<file path="src/rtl/multi_digit_counter.sv">
// Cascaded modulo counter: DIGITS stages of 0..MAX_VAL, up/down, load/clear, carry and sticky wrap.
// Define MDC_SATURATE_EN to hold at the terminal state instead of wrapping.
module multi_digit_counter #(
    parameter int unsigned DIGIT_W = 4,
    parameter int unsigned MAX_VAL = 10,
    parameter int unsigned DIGITS  = 2
) (
    input  logic                        clk,
    input  logic                        a_reset,
    input  logic                        enable,
    input  logic                        up_dn,
    input  logic                        sclr,
    input  logic                        load,
    input  logic [DIGITS*DIGIT_W-1:0]   load_val,
    output logic [DIGITS*DIGIT_W-1:0]   count,
    output logic                        carry_out,
    output logic                        wrapped
);

    localparam int unsigned CNT_W = DIGITS * DIGIT_W;
    localparam logic [DIGIT_W-1:0] MAX_D = DIGIT_W'(MAX_VAL);

    logic [CNT_W-1:0]   count_q, count_d;
    logic               wrapped_q, wrapped_d;
    logic [CNT_W-1:0]   stepped;
    logic [CNT_W-1:0]   clamped;
    logic [DIGIT_W-1:0] dig;
    logic [DIGIT_W-1:0] lv;
    logic               ripple;
    logic               terminal;

    // Per-digit step: a digit moves only when every lower digit sits at its terminal value.
    always_comb begin
        stepped = count_q;
        clamped = '0;
        dig     = '0;
        lv      = '0;
        ripple  = 1'b1;
        for (int unsigned i = 0; i < DIGITS; i++) begin
            dig = count_q[i*DIGIT_W +: DIGIT_W];
            if (ripple) begin
                if (up_dn) begin
                    stepped[i*DIGIT_W +: DIGIT_W] = (dig == MAX_D) ? '0 : dig + DIGIT_W'(1);
                end else begin
                    stepped[i*DIGIT_W +: DIGIT_W] = (dig == '0) ? MAX_D : dig - DIGIT_W'(1);
                end
            end
            ripple = ripple & (up_dn ? (dig == MAX_D) : (dig == '0));
            lv = load_val[i*DIGIT_W +: DIGIT_W];
            clamped[i*DIGIT_W +: DIGIT_W] = (lv > MAX_D) ? MAX_D : lv;
        end
        terminal = ripple;
    end

    assign carry_out = enable & ~sclr & ~load & terminal;

    // Priority: sclr > load > enable > hold.
    always_comb begin
        count_d   = count_q;
        wrapped_d = wrapped_q;
        if (sclr) begin
            count_d   = '0;
            wrapped_d = 1'b0;
        end else if (load) begin
            count_d   = clamped;
            wrapped_d = 1'b0;
        end else if (enable) begin
            if (terminal) begin
                wrapped_d = 1'b1;
`ifdef MDC_SATURATE_EN
                count_d   = count_q;
`else
                count_d   = stepped;
`endif
            end else begin
                count_d = stepped;
            end
        end
    end

    always_ff @(posedge clk or posedge a_reset) begin
        if (a_reset) begin
            count_q   <= '0;
            wrapped_q <= 1'b0;
        end else begin
            count_q   <= count_d;
            wrapped_q <= wrapped_d;
        end
    end

    assign count   = count_q;
    assign wrapped = wrapped_q;

endmodule
</file>
<file path="config.mk">
export PLATFORM = ihp-sg13g2
export DESIGN_NAME = multi_digit_counter
export DESIGN_NICKNAME = d
export VERILOG_FILES = /design/src/rtl/multi_digit_counter.sv
export SDC_FILE = /design/constraint.sdc
export NUM_CORES = 1
export LEC_CHECK = 0
export BUFFER_PORTS_ARGS = -buffer_cell sg13g2_buf_2
export CAP_MARGIN = 10
export CELL_PAD_IN_SITES_DETAIL_PLACEMENT = 1
export CELL_PAD_IN_SITES_GLOBAL_PLACEMENT = 1
export CORE_AREA = 18 18 81 84
export CTS_CLUSTER_SIZE = 6
export DETAILED_ROUTE_END_ITERATION = 6
export DIE_AREA = 0 0 99 102
export GPL_TIMING_DRIVEN = 0
export MAX_ROUTING_LAYER = Metal4
export PLACE_DENSITY = 0.75
export REMOVE_ABC_BUFFERS = 1
export SYNTH_ARGS = -nofsm -noshare
export SYNTH_HDL_FRONTEND = slang
export SYNTH_SLANG_ARGS = --single-unit
</file>
<file path="constraint.sdc">
create_clock -name clk -period 2 [get_ports clk]
set_clock_uncertainty 0.15 [all_clocks]
set_input_delay 0.1 -clock clk [delete_from_list [all_inputs] [get_ports clk]]
set_output_delay 0.1 -clock clk [all_outputs]
set_load 0.01 [all_outputs]
</file>
# Word level (Yosys, flattened, before mapping)
# Index checks and enable logic that the tools add are counted.
dict set report classes {
  add_sub_neg 4
  order_cmp 2
  n_eq_ne 2
  muxes 18
  bitwise_logic 6
  n_reduce_logical 7
}
# operator count
set ops {}
lappend ops {{$mux 4} 9}
lappend ops {{$mux 8} 3}
lappend ops {{$reduce_bool 3->1} 3}
lappend ops {{$add 4x1->4 const B} 2}
lappend ops {{$eq 4x4->1 const B} 2}
lappend ops {{$gt 4x4->1 const B} 2}
lappend ops {{$logic_not 4->1} 2}
lappend ops {{$sub 4x1->4 const B} 2}
lappend ops {{$mux 1} 6}
lappend ops {{$and 1x1->1} 4}
lappend ops {{$reduce_and 2->1} 2}
lappend ops {{$not 1->1} 2}
dict set report word_totals {
  register_bits 9
  in_bits 14
  output_inout_bits 10
}

# Logic depth before layout (Yosys ltp)
# Gate-level depths: netlist (run 1).
dict set report logic_depth {
  ltp_word 7
  depth_mapped 6
  depth_no_buf 5
}

# Worst setup path before layout (run 1)
# No wires, ideal clock.
dict set report synth_timing {
  kind {register -> register}
  from {reg count_q[1] (netlist: count[1])}
  to {reg count_q[4] (netlist: count[4])}
  setup_ps 118
  t_arrival_ps 937
  required_ps 1732
  path_slack_ps 795
  stages_incl_launch_ff 7
  path_buffers 1
  period_less_slack_ps 1205
  cell_sequence {dfrbpq_1 buf_8 and2_2 a21oi_2 nand3b_1 nor4_1 nand2b_1}
}
dict set report synth_via {
  elab_chain_len 4
}
# item line_no
set synth_rtl {}
lappend synth_rtl {{start, declared} 23} ;# logic [CNT_W-1:0] count_q, count_d;
lappend synth_rtl {{start signal, assigned} 86} ;# count_q <= count_d;
lappend synth_rtl {{$eq 4x4->1 or $logic_not 4->1 (tied branches)} 48} ;# ripple = ripple & (up_dn ? (dig == MAX_D) : (dig == '0));
lappend synth_rtl {{$mux 1 *} 48}
lappend synth_rtl {{$reduce_bool 3->1 (no source line) *} --}
lappend synth_rtl {{$reduce_and 2->1 (no source line) *} --}
# Every way passes the cells marked *; elsewhere a longest branch is shown, timed or not.
# A chain may end at the register's enable or synchronous reset.

# Worst setup path after layout (run 1)
dict set report layout_timing {
  from {reg count_q[1] (netlist: count[1])}
  to {reg count_q[6] (netlist: count[6])}
}
# Same word-level chain as after synthesis.

==> results.yml, run 1 <==
hold_path:
  hp-class: "in -> reg"
  worstHoldEndpoint: "count[0]"
  min_path_cells: 3
  holdCritStartpoint: "load_val[0]"
timing:
  tightest_slew_ns: 0.279
  rsz_0062_raised_after_global_routing: "no"
  postLayoutSetupSlackWorst_ns: 0.256
  slew_viol_final: 0
  setup_total_negative_slack_ns: 0
  whs_ns: -0.00876
  achievable-frequency_ghz: 0.573
  maxSlewHeadroom: 0.889
  period_needed_ns: 1.74
  number_of_max_fanout_violations_in_the_final_report: 0
  setup-violations-final: 0
  hold_viol: 1
  share_of_the_clock_period_used_by_the_worst_path_after_layout: 0.872
yosys:
  synth.distinct_cells: 27
  synth_seq_cells: 9
  yosys_warnings: 1
  synth.area.top_cells: "sg13g2_dfrbpq_1 30%, sg13g2_a221oi_1 7.9%, sg13g2_o21ai_1 6.8%"
  synth_top_area_cell: "sg13g2_dfrbpq_1"
  ys_seq_area_frac: 0.301
  most_common_flop_cell_mapped_by_yosys: "sg13g2_dfrbpq_1"
  synth_area_per_cell_um2: 12.9
  synth_top_cell_area_share: 0.301
  synth.cell_area_um2: 1470
  syn-instance-count: 114
setup_path:
  r2r_end: "count[6]"
  rrSetupSlack_ns: 0.26
  timing.reg2reg.worst_path_depth: 7
  critPathArrivalTime_ns: 1.65
  r2r-start: "count[1]"
  critical_path_launch_point_type: "flop"
  worstPathMaxFanout: 8
  worst-endpoint-required_ns: 1.91
  crit_type: "reg -> reg"
  crit_path_end_kind: "flop"
global_routing:
  antenna_found_initial: 0
  grt_max_degree: 9
  top_usage_layer: "Metal2"
  gr-usage-metal3: 0.0792
  vias_in_the_first_global_route: 999
  residual_overflow_from_global_routing: 0
  globalRouteTotalUtil: 0.0839
  metal2_usage: 0.168
  grt_pass1_wl_mm: 6.74
  gr-usage-metal4: 0.00564
die:
  die_width_um: 99
  design.core.area_um2: 4010
  die-area_um2: 10100
  initial_core_util: 0.366
  taps: 0
  die-height_um: 102
  core.rowCount: 17
  boundaryPins: 24
clocking:
  clk_transition_reported_paths_ns: 0.07
  cts.root.buffer_cell: "sg13g2_buf_2"
  clkLatencyLatePin_ns: 0.17
  max-clock-path-buffers: 2
  cts.htree.levels: 1
  cts_inserted_buffers: 3
  cts.sink_count: 9
  tritoncts: "built"
place:
  dp_hpwl_mm: 3.10
  gp_routability_congestion: 0.660
  post-place-ws_ns: 0.541
  port-buffer-count: 23
  placedCellCount: 143
finish:
  layout-drive-gt1-share: 0.184
  final_common_cell: "sg13g2_buf_2"
  fin_util: 0.472
  antenna_diode_instance_count: 0
  finalNonFillerCells: 158
  layout-area-overhead-vs-synth_pct: 29.2
  most-common-layout-cells: "26 x sg13g2_buf_2, 15 x sg13g2_buf_1, 11 x sg13g2_o21ai_1"
  design.final.nets: 173
  nFillCells: 313
power_and_ir_drop:
  p_per_area_nw_per_um2: 248
  total_power_of_the_final_layout_mw: 0.469
  power.ir.vdd_worst_v: 0.00125
  p_leak_nw: 125
routing:
  via_per_inst: 6.27
  drt_iter0_drc: 83
  drt-pass1-iter-count: 4
  post-route-drc-count: 0
  drt-total-wl_mm: 4.24
  dr_total_vias: 990
  wl_per_cell_um: 26.8
  number_of_nets_still_failing_antenna_checks_after_routing: 0
status:
  failed_checks: "negative hold slack"
  outcome: "finished with violations"
job:
  cap_viol_max_count: 0
[report_power, final]
| part | internal (mW) | total [mW] | switching (mW) |
|---|---|---|---|
| logic | 0.0576 | 0.127 | 0.0695 |
| clock network | 0.0315 | 0.0778 | 0.0462 |
| registers | 0.256 | 0.264 | 0.00833 |
[worst max-delay path, stage by stage (launching register included)]
cell                  delay, ns
sg13g2_dfrbpq_1            0.22
sg13g2_buf_1               0.17
sg13g2_and2_2              0.16
sg13g2_a21oi_2             0.10
sg13g2_nor4_2              0.18
sg13g2_a21oi_1             0.11
sg13g2_a221oi_1            0.15
sg13g2_dlygate4sd3_1       0.39
[cells in the mapped netlist, types with 3 or more instances]
cell	number
sg13g2_a221oi_1	8
sg13g2_nor3_1	7
sg13g2_nand3b_1	3
sg13g2_nor4_1	4
sg13g2_and2_1	3
sg13g2_o21ai_1	11
sg13g2_nand2b_1	6
sg13g2_nand3_1	4
sg13g2_a22oi_1	3
sg13g2_a21oi_1	8
sg13g2_buf_1	5
sg13g2_nor2b_1	5
sg13g2_nor2_1	6
sg13g2_nand2_1	9
sg13g2_inv_1	9
sg13g2_dfrbpq_1	9
[kinds of logic after synthesis]
family                    Yosys count  share of synthesized area
and+or+nand+nor                    53                      0.338
muxes                               2                     0.0248
AOI/OAI and AO/OA                  33                      0.246
xor gates and xnor gates            1                    0.00990
buffers and inverters              16                     0.0805
DFF                                 9                      0.301
[layout make-up]
class | count | area [µm²] | area share
clock buffers | 3 | 27.2 | 0.0144
clock inverters | 1 | 5.44 | 0.00287
inverters | 9 | 49.0 | 0.0259
multi-input cells | 89 | 907 | 0.479
flip-flops and latches | 9 | 441 | 0.233
repair buffers | 47 | 464 | 0.245
[metal layers]
layer / up-vias / wire [µm]
Metal5: - / 0
Metal4: 0 / 132
Metal3: 20 / 1680
Metal2: 457 / 2420
Metal1: 513 / -
[sequential cells by signal, indices dropped and copies added, names as in the netlist]
| name | flops |
|---|---|
| count | 8 |
| wrapped | 1 |
[timing repair]
item                                    CTS  global route
setup buffers                             0             2
hold buffers                              8             1
resized for setup                         0             0
endpoints found under the setup margin    0             1
hold endpoints to repair                  6             1
[through the flow]
step | hold slack, ns | area (µm²)
after floorplan | 0.00272 | 1400
after global placement | 0.131 | 1610
after detailed placement | 0.133 | 1700
after CTS | 0.00365 | 1860
after global routing | 0.00269 | 1890
final | -0.00876 | 1890
[worst max-delay path by stage]
stage	cells after the start	to	slack, ns	from
6_report	7	count[6]	0.26	count[1]
5_1_grt	7	count[6]	0.14	count[1]
4_1_cts	7	count[6]	0.15	count[1]
3_5_place_dp	6	count[6]	0.54	count[1]
3_3_place_gp	5	count[4]	0.62	count[1]
2_1_floorplan	5	count[4]	0.78	count[1]
Power figures use the tool's default switching activity.
==> run 2: changes to the inputs <==
- ABC_AREA: not set -> 1
- PLACE_DENSITY: 0.75 -> 0.77
==> results.yml, run 2 <==
setup_path:
  r2r_end: "count[6]"
  critical_path_launch_point_type: "flop"
  list_of_cells_traversed_by_the_critical_path: "inv_1 > nor2_1 > a21oi_1 > a21oi_1 > and2_1 > buf_2"
  worst_path_largest_cell_delay_ns: 0.25
  critPathArrivalTime_ns: 1.07
  timing.reg2reg.worst_path_depth: 8
  cp_common_cell: "sg13g2_a21oi_1"
  crit_path_start: "count[7]"
  r2r-start: "count[0]"
  rrSetupSlack_ns: 0.84
  crit_path_end_kind: "output pin"
  worstPathMaxFanout: 5
  slowest_cell_on_crit_path: "sg13g2_dfrbpq_1"
  worst-endpoint-required_ns: 1.75
  cp.buffers_inverters: 2
  cp_top_family: "compound AO/OA/AOI/OAI gates"
  crit_type: "reg -> out"
clocking:
  cts.root.buffer_cell: "sg13g2_buf_2"
  cts_inserted_buffers: 3
  clkLatencyLatePin_ns: 0.16
  max-clock-path-buffers: 2
  cts.sink_count: 9
  clk_transition_reported_paths_ns: 0.06
  post-cts-setup-buffer-count: 0
  tritoncts: "built"
  cts.htree.levels: 1
global_routing:
  grt_pass1_wl_mm: 5.62
  grt_max_degree: 9
  globalRouteTotalUtil: 0.0684
  vias_in_the_first_global_route: 951
  residual_overflow_from_global_routing: 0
  antenna_found_initial: 0
routing:
  drt-pass1-iter-count: 4
  number_of_nets_still_failing_antenna_checks_after_routing: 0
  post-route-drc-count: 0
  drt-total-wl_mm: 3.38
  via_per_inst: 5.57
  wl_per_cell_um: 21.3
  dr_total_vias: 885
  drt_iter0_drc: 69
yosys:
  most_common_flop_cell_mapped_by_yosys: "sg13g2_dfrbpq_1"
  synth_area_per_cell_um2: 11.3
  synth.most_common_cell: "sg13g2_nand2_1"
  synth.cell_area_um2: 1470
  post_synth_most_frequent_cells: "28 x sg13g2_nand2_1, 18 x sg13g2_nand3_1, 15 x sg13g2_nor2_1, 11 x sg13g2_inv_1, 9 x sg13g2_dfrbpq_1"
  syn-instance-count: 130
  ys_seq_area_frac: 0.300
  synth.distinct_cells: 19
  synth_top_area_cell: "sg13g2_dfrbpq_1"
  synth.area.top_cells: "sg13g2_dfrbpq_1 30%, sg13g2_nand2_1 14%, sg13g2_nand3_1 11%"
  yosys_warnings: 1
  synth_seq_cells: 9
  synth_top_cell_area_share: 0.300
die:
  die-area_um2: 10100
  die_width_um: 99
  core.rowCount: 17
  initial_core_util: 0.367
  taps: 0
  boundaryPins: 24
  design.core.area_um2: 4010
  die-height_um: 102
timing:
  number_of_max_fanout_violations_in_the_final_report: 0
  whs_ns: 0.0107
  period_needed_ns: 1.32
  tightest_slew_ns: 0.215
  share_of_the_clock_period_used_by_the_worst_path_after_layout: 0.661
  setup_total_negative_slack_ns: 0
  maxSlewHeadroom: 0.914
  achievable-frequency_ghz: 0.756
  setup-violations-final: 0
  rsz_0062_raised_after_global_routing: "no"
  hold_viol: 0
  slew_viol_final: 0
power_and_ir_drop:
  internal_power_mw: 0.353
  power_frac_clock: 0.148
  p_leak_nw: 134
  power.ir.vdd_worst_v: 0.00375
  p_per_area_nw_per_um2: 283
  power.combinational.fraction: 0.272
  seq_power_share: 0.580
  net-switching-power_mw: 0.137
  power.switching_fraction: 0.280
  total_power_of_the_final_layout_mw: 0.491
place:
  placedCellCount: 154
  port-buffer-count: 23
  gp_routability_congestion: 0.582
  dp_hpwl_mm: 2.79
status:
  outcome: "finished clean"
hold_path:
  holdCritStartpoint: "enable"
  worstHoldEndpoint: "count[2]"
  hp-class: "in -> reg"
  min_path_cells: 3
finish:
  antenna_diode_instance_count: 0
  layout-area-overhead-vs-synth_pct: 18.0
  most-common-layout-cells: "28 x sg13g2_nand2_1, 26 x sg13g2_buf_2, 18 x sg13g2_nand3_1"
  final_common_cell: "sg13g2_nand2_1"
  design.final.nets: 174
  finalNonFillerCells: 159
  layout-drive-gt1-share: 0.270
  max_ffs_per_register: 8
job:
  cap_viol_max_count: 0
-- run 2: cell count changes after synthesis, moves of 3 or more --
cell	change
sg13g2_nand3_1	+14
sg13g2_nand2_2	+5
sg13g2_a221oi_1	-8
sg13g2_o21ai_1	-4
sg13g2_nor2_1	+9
sg13g2_xnor2_1	+3
sg13g2_buf_1	-5
sg13g2_nor3_1	-4
sg13g2_nor2_2	+7
sg13g2_nand2b_1	-3
sg13g2_nand2_1	+19
sg13g2_inv_2	+4
sg13g2_nor4_1	-4
-- run 2: layout make-up --
class / instances / area (µm²)
sequential: 9 / 441
clock inverter: 1 / 5.44
inverter: 15 / 88.9
clock buffer: 3 / 27.2
multi-input combinational: 106 / 940
timing repair buffer: 25 / 232
fill: 317 / 2280
-- run 2: cells by family (layout without fill, tap and decap cells) --
group	count (synthesis)	after routing	synth area share
xor+xnor	4	4	0.0395
flops	9	9	0.300
buf+inv	15	44	0.0605
compound gates	17	17	0.109
simple gates	85	85	0.491
-- run 2: tightest hold or removal path, stage by stage --
cell and delay, ns:
sg13g2_buf_2 0.08, sg13g2_nor3_1 0.05, sg13g2_a21oi_1 0.04
-- run 2: metal layers --
metal | routed length, µm | up-vias | track usage
Metal1 | - | 484 | -
Metal2 | 2060 | 401 | 0.134
Metal3 | 1320 | 0 | 0.0710
Metal4 | 0 | 0 | 0
Metal5 | 0 | - | -
-- run 2: power groups by stage --
| stage | clock network [mW] | registers [mW] | logic, mW |
|---|---|---|---|
| 2_1_floorplan | 0 | 0.287 | 0.0844 |
| 3_3_place_gp | 0 | 0.288 | 0.129 |
| 3_5_place_dp | 0 | 0.288 | 0.134 |
| 4_1_cts | 0.0745 | 0.285 | 0.135 |
| 5_1_grt | 0.0820 | 0.287 | 0.152 |
| 6_report | 0.0724 | 0.285 | 0.134 |
-- run 2: per-stage QoR --
stage / util / setup slack [ns] / instance area [µm²]
after floorplan: - / 0.973 / 1470
after global placement: 0.419 / 0.900 / 1680
after detailed placement: 0.420 / 0.875 / 1690
after CTS: 0.433 / 0.670 / 1730
after global routing: 0.433 / 0.536 / 1730
final: 0.433 / 0.677 / 1730
-- run 2: worst max path at each step --
stage / to / slack [ns] / cells past startpoint
2_1_floorplan: count[6] / 0.97 / 8
3_3_place_gp: carry_out / 0.90 / 6
3_5_place_dp: carry_out / 0.88 / 6
4_1_cts: carry_out / 0.67 / 6
5_1_grt: carry_out / 0.54 / 6
6_report: carry_out / 0.68 / 6
-- run 2: timing repair --
item                                   in CTS  in global routing
endpoints found under the hold margin       1                  0
hold buffers                                1                  0
resized for setup                           0                  0
==> run 3: changes to the inputs <==
- ABC_AREA: 1 -> 0
- PLACE_DENSITY: 0.77 -> 0.75
- clock period: 2 -> 1.4 ns (I/O delays scaled with it)
==> results.yml, run 3 (synthesis gave the netlist of run 1 again) <==
status:
  outcome: "finished with violations"
  failed_checks: "negative setup slack"
die:
  die_width_um: 99
  boundaryPins: 24
  initial_core_util: 0.366
  design.core.area_um2: 4010
  die-area_um2: 10100
  die-height_um: 102
  taps: 0
  core.rowCount: 17
global_routing:
  grt_pass1_wl_mm: 7.02
  globalRouteTotalUtil: 0.0880
  vias_in_the_first_global_route: 1042
  antenna_found_initial: 0
  grt_max_degree: 9
  residual_overflow_from_global_routing: 0
power_and_ir_drop:
  seq_power_share: 0.551
  power_frac_clock: 0.150
  power.ir.vdd_worst_v: 0.00323
  p_per_area_nw_per_um2: 334
  internal_power_mw: 0.510
  net-switching-power_mw: 0.180
  p_leak_nw: 116
  total_power_of_the_final_layout_mw: 0.689
  power.combinational.fraction: 0.299
  power.switching_fraction: 0.260
finish:
  final_common_cell: "sg13g2_buf_2"
  layout-area-overhead-vs-synth_pct: 40.7
  layout-drive-gt1-share: 0.228
  post_layout_inst_area_um2: 2060
  design.final.nets: 186
  nFillCells: 304
  max_ffs_per_register: 8
  antenna_diode_instance_count: 0
  most-common-layout-cells: "28 x sg13g2_buf_2, 22 x sg13g2_buf_1, 11 x sg13g2_o21ai_1, 11 x sg13g2_dlygate4sd3_1, 10 x sg13g2_inv_1"
timing:
  achievable-frequency_ghz: 0.712
  tightest_slew_ns: 0.252
  postLayoutSetupSlackWorst_ns: -0.00491
  share_of_the_clock_period_used_by_the_worst_path_after_layout: 1.00
  hold_viol: 0
  maxSlewHeadroom: 0.900
  period_needed_ns: 1.40
  number_of_max_fanout_violations_in_the_final_report: 0
  setup-violations-final: 1
  slew_viol_final: 0
job:
  cap_viol_max_count: 0
setup_path:
  cp_top_family: "simple AND/OR/NAND/NOR gates"
  critPathArrivalTime_ns: 1.27
  worst-endpoint-required_ns: 1.27
  slowest_cell_on_crit_path: "sg13g2_nor4_2"
  critical_path_launch_point_type: "flop"
  cp.buffers_inverters: 2
  crit_type: "reg -> reg"
  list_of_cells_traversed_by_the_critical_path: "buf_8 > and2_2 > a21oi_2 > nor4_2 > buf_1 > a221oi_1 > a221oi_1"
  crit_path_end_kind: "flop"
  worstPathMaxFanout: 8
  rrSetupSlack_ns: -0.005
  cp_common_cell: "sg13g2_a221oi_1"
  worst_path_largest_cell_delay_ns: 0.22
routing:
  via_per_inst: 6.35
  dr_wl_metal4_um: 423
  metal2Wirelength_mm: 2.55
  dr_total_vias: 1086
  highest_layer: "Metal4"
  post-route-drc-count: 0
  number_of_nets_still_failing_antenna_checks_after_routing: 0
  detailroute.wirelength.metal3_mm: 1.75
  wl_per_cell_um: 27.6
  drt-pass1-iter-count: 4
  drt_iter0_drc: 123
  drt-total-wl_mm: 4.73
clocking:
  clk_transition_reported_paths_ns: 0.06
  clkLatencyLatePin_ns: 0.16
  cts.sink_count: 9
  cts.root.buffer_cell: "sg13g2_buf_2"
  tritoncts: "built"
  cts.htree.levels: 1
  cts_inserted_buffers: 3
  max-clock-path-buffers: 2
hold_path:
  hp-class: "in -> reg"
place:
  dp_hpwl_mm: 3.10
  gp_routability_congestion: 0.660
  dpl-instance-area_um2: 1700
  port-buffer-count: 23
run 3: changes by cell type in the layout (fill, tap and decap cells not counted), sizes merged, moves of 4 or more:
cell,delta
inv,-6
nand2,-24
o21ai,+4
nand3,-14
nor3,+4
dlygate4sd3,+10
nor2,-16
a221oi,+8
buf,+25
nor4,+5
run 3: through the flow:
step	hold slack, ns	setup TNS (ns)	std cells	worst slack (ns)	util
final	0.0150	-0.00491	171	-0.00491	0.514
after CTS	0.0152	0	164	0.0233	0.492
after floorplan	-0.0273	0	107	0.184	-
after detailed placement	0.104	-0.159	143	-0.0590	0.424
after global placement	0.108	0	130	0.0199	0.400
after global routing	0.0149	-0.294	171	-0.0871	0.514
run 3: layout make-up:
type                            count  area, µm²  area share
Clock buffer                        3       27.2      0.0132
Sequential cell                     9        445       0.215
Inverter                            9       49.0      0.0237
Clock inverter                      1       5.44     0.00264
Multi-Input combinational cell     89        933       0.452
Timing Repair Buffer               60        604       0.293
run 3: power by group through the flow:
stage	Sequential [mW]	Clock (mW)	Combinational (mW)
detailed placement	0.383	0	0.161
global placement	0.400	0	0.126
finish	0.380	0.103	0.206
floorplan	0.396	0	0.0731
CTS	0.379	0.104	0.187
global route	0.381	0.118	0.227
run 3: repair_timing:
action | in CTS | in global routing
hold buffers | 11 | 0
pin swaps | 2 | 4
endpoints found under the hold margin | 7 | 0
setup buffers | 6 | 7
setup endpoints to repair | 5 | 7
gates resized for setup | 4 | 7
run 3: worst min-delay path, stage by stage:
cell            delay (ns)
sg13g2_buf_2          0.07
sg13g2_a22oi_1        0.09
sg13g2_a21oi_1        0.07
run 3: final timing paths:
check                            startpoint       end  depth (start not counted)
worst min-delay path            load_val[3]  count[3]                          3
min in group asynchronous           a_reset   wrapped                          3
worst max-delay path               count[1]  count[5]                          7
worst min register to register      wrapped   wrapped                          2
worst max register to register     count[1]  count[5]                          7
max in group asynchronous           a_reset  count[5]                          4
run 3: layer usage:
metal   up-vias  track usage
Metal5        -            -
Metal4        0      0.00893
Metal3       63       0.0829
Metal2      486        0.173
Metal1      537            -
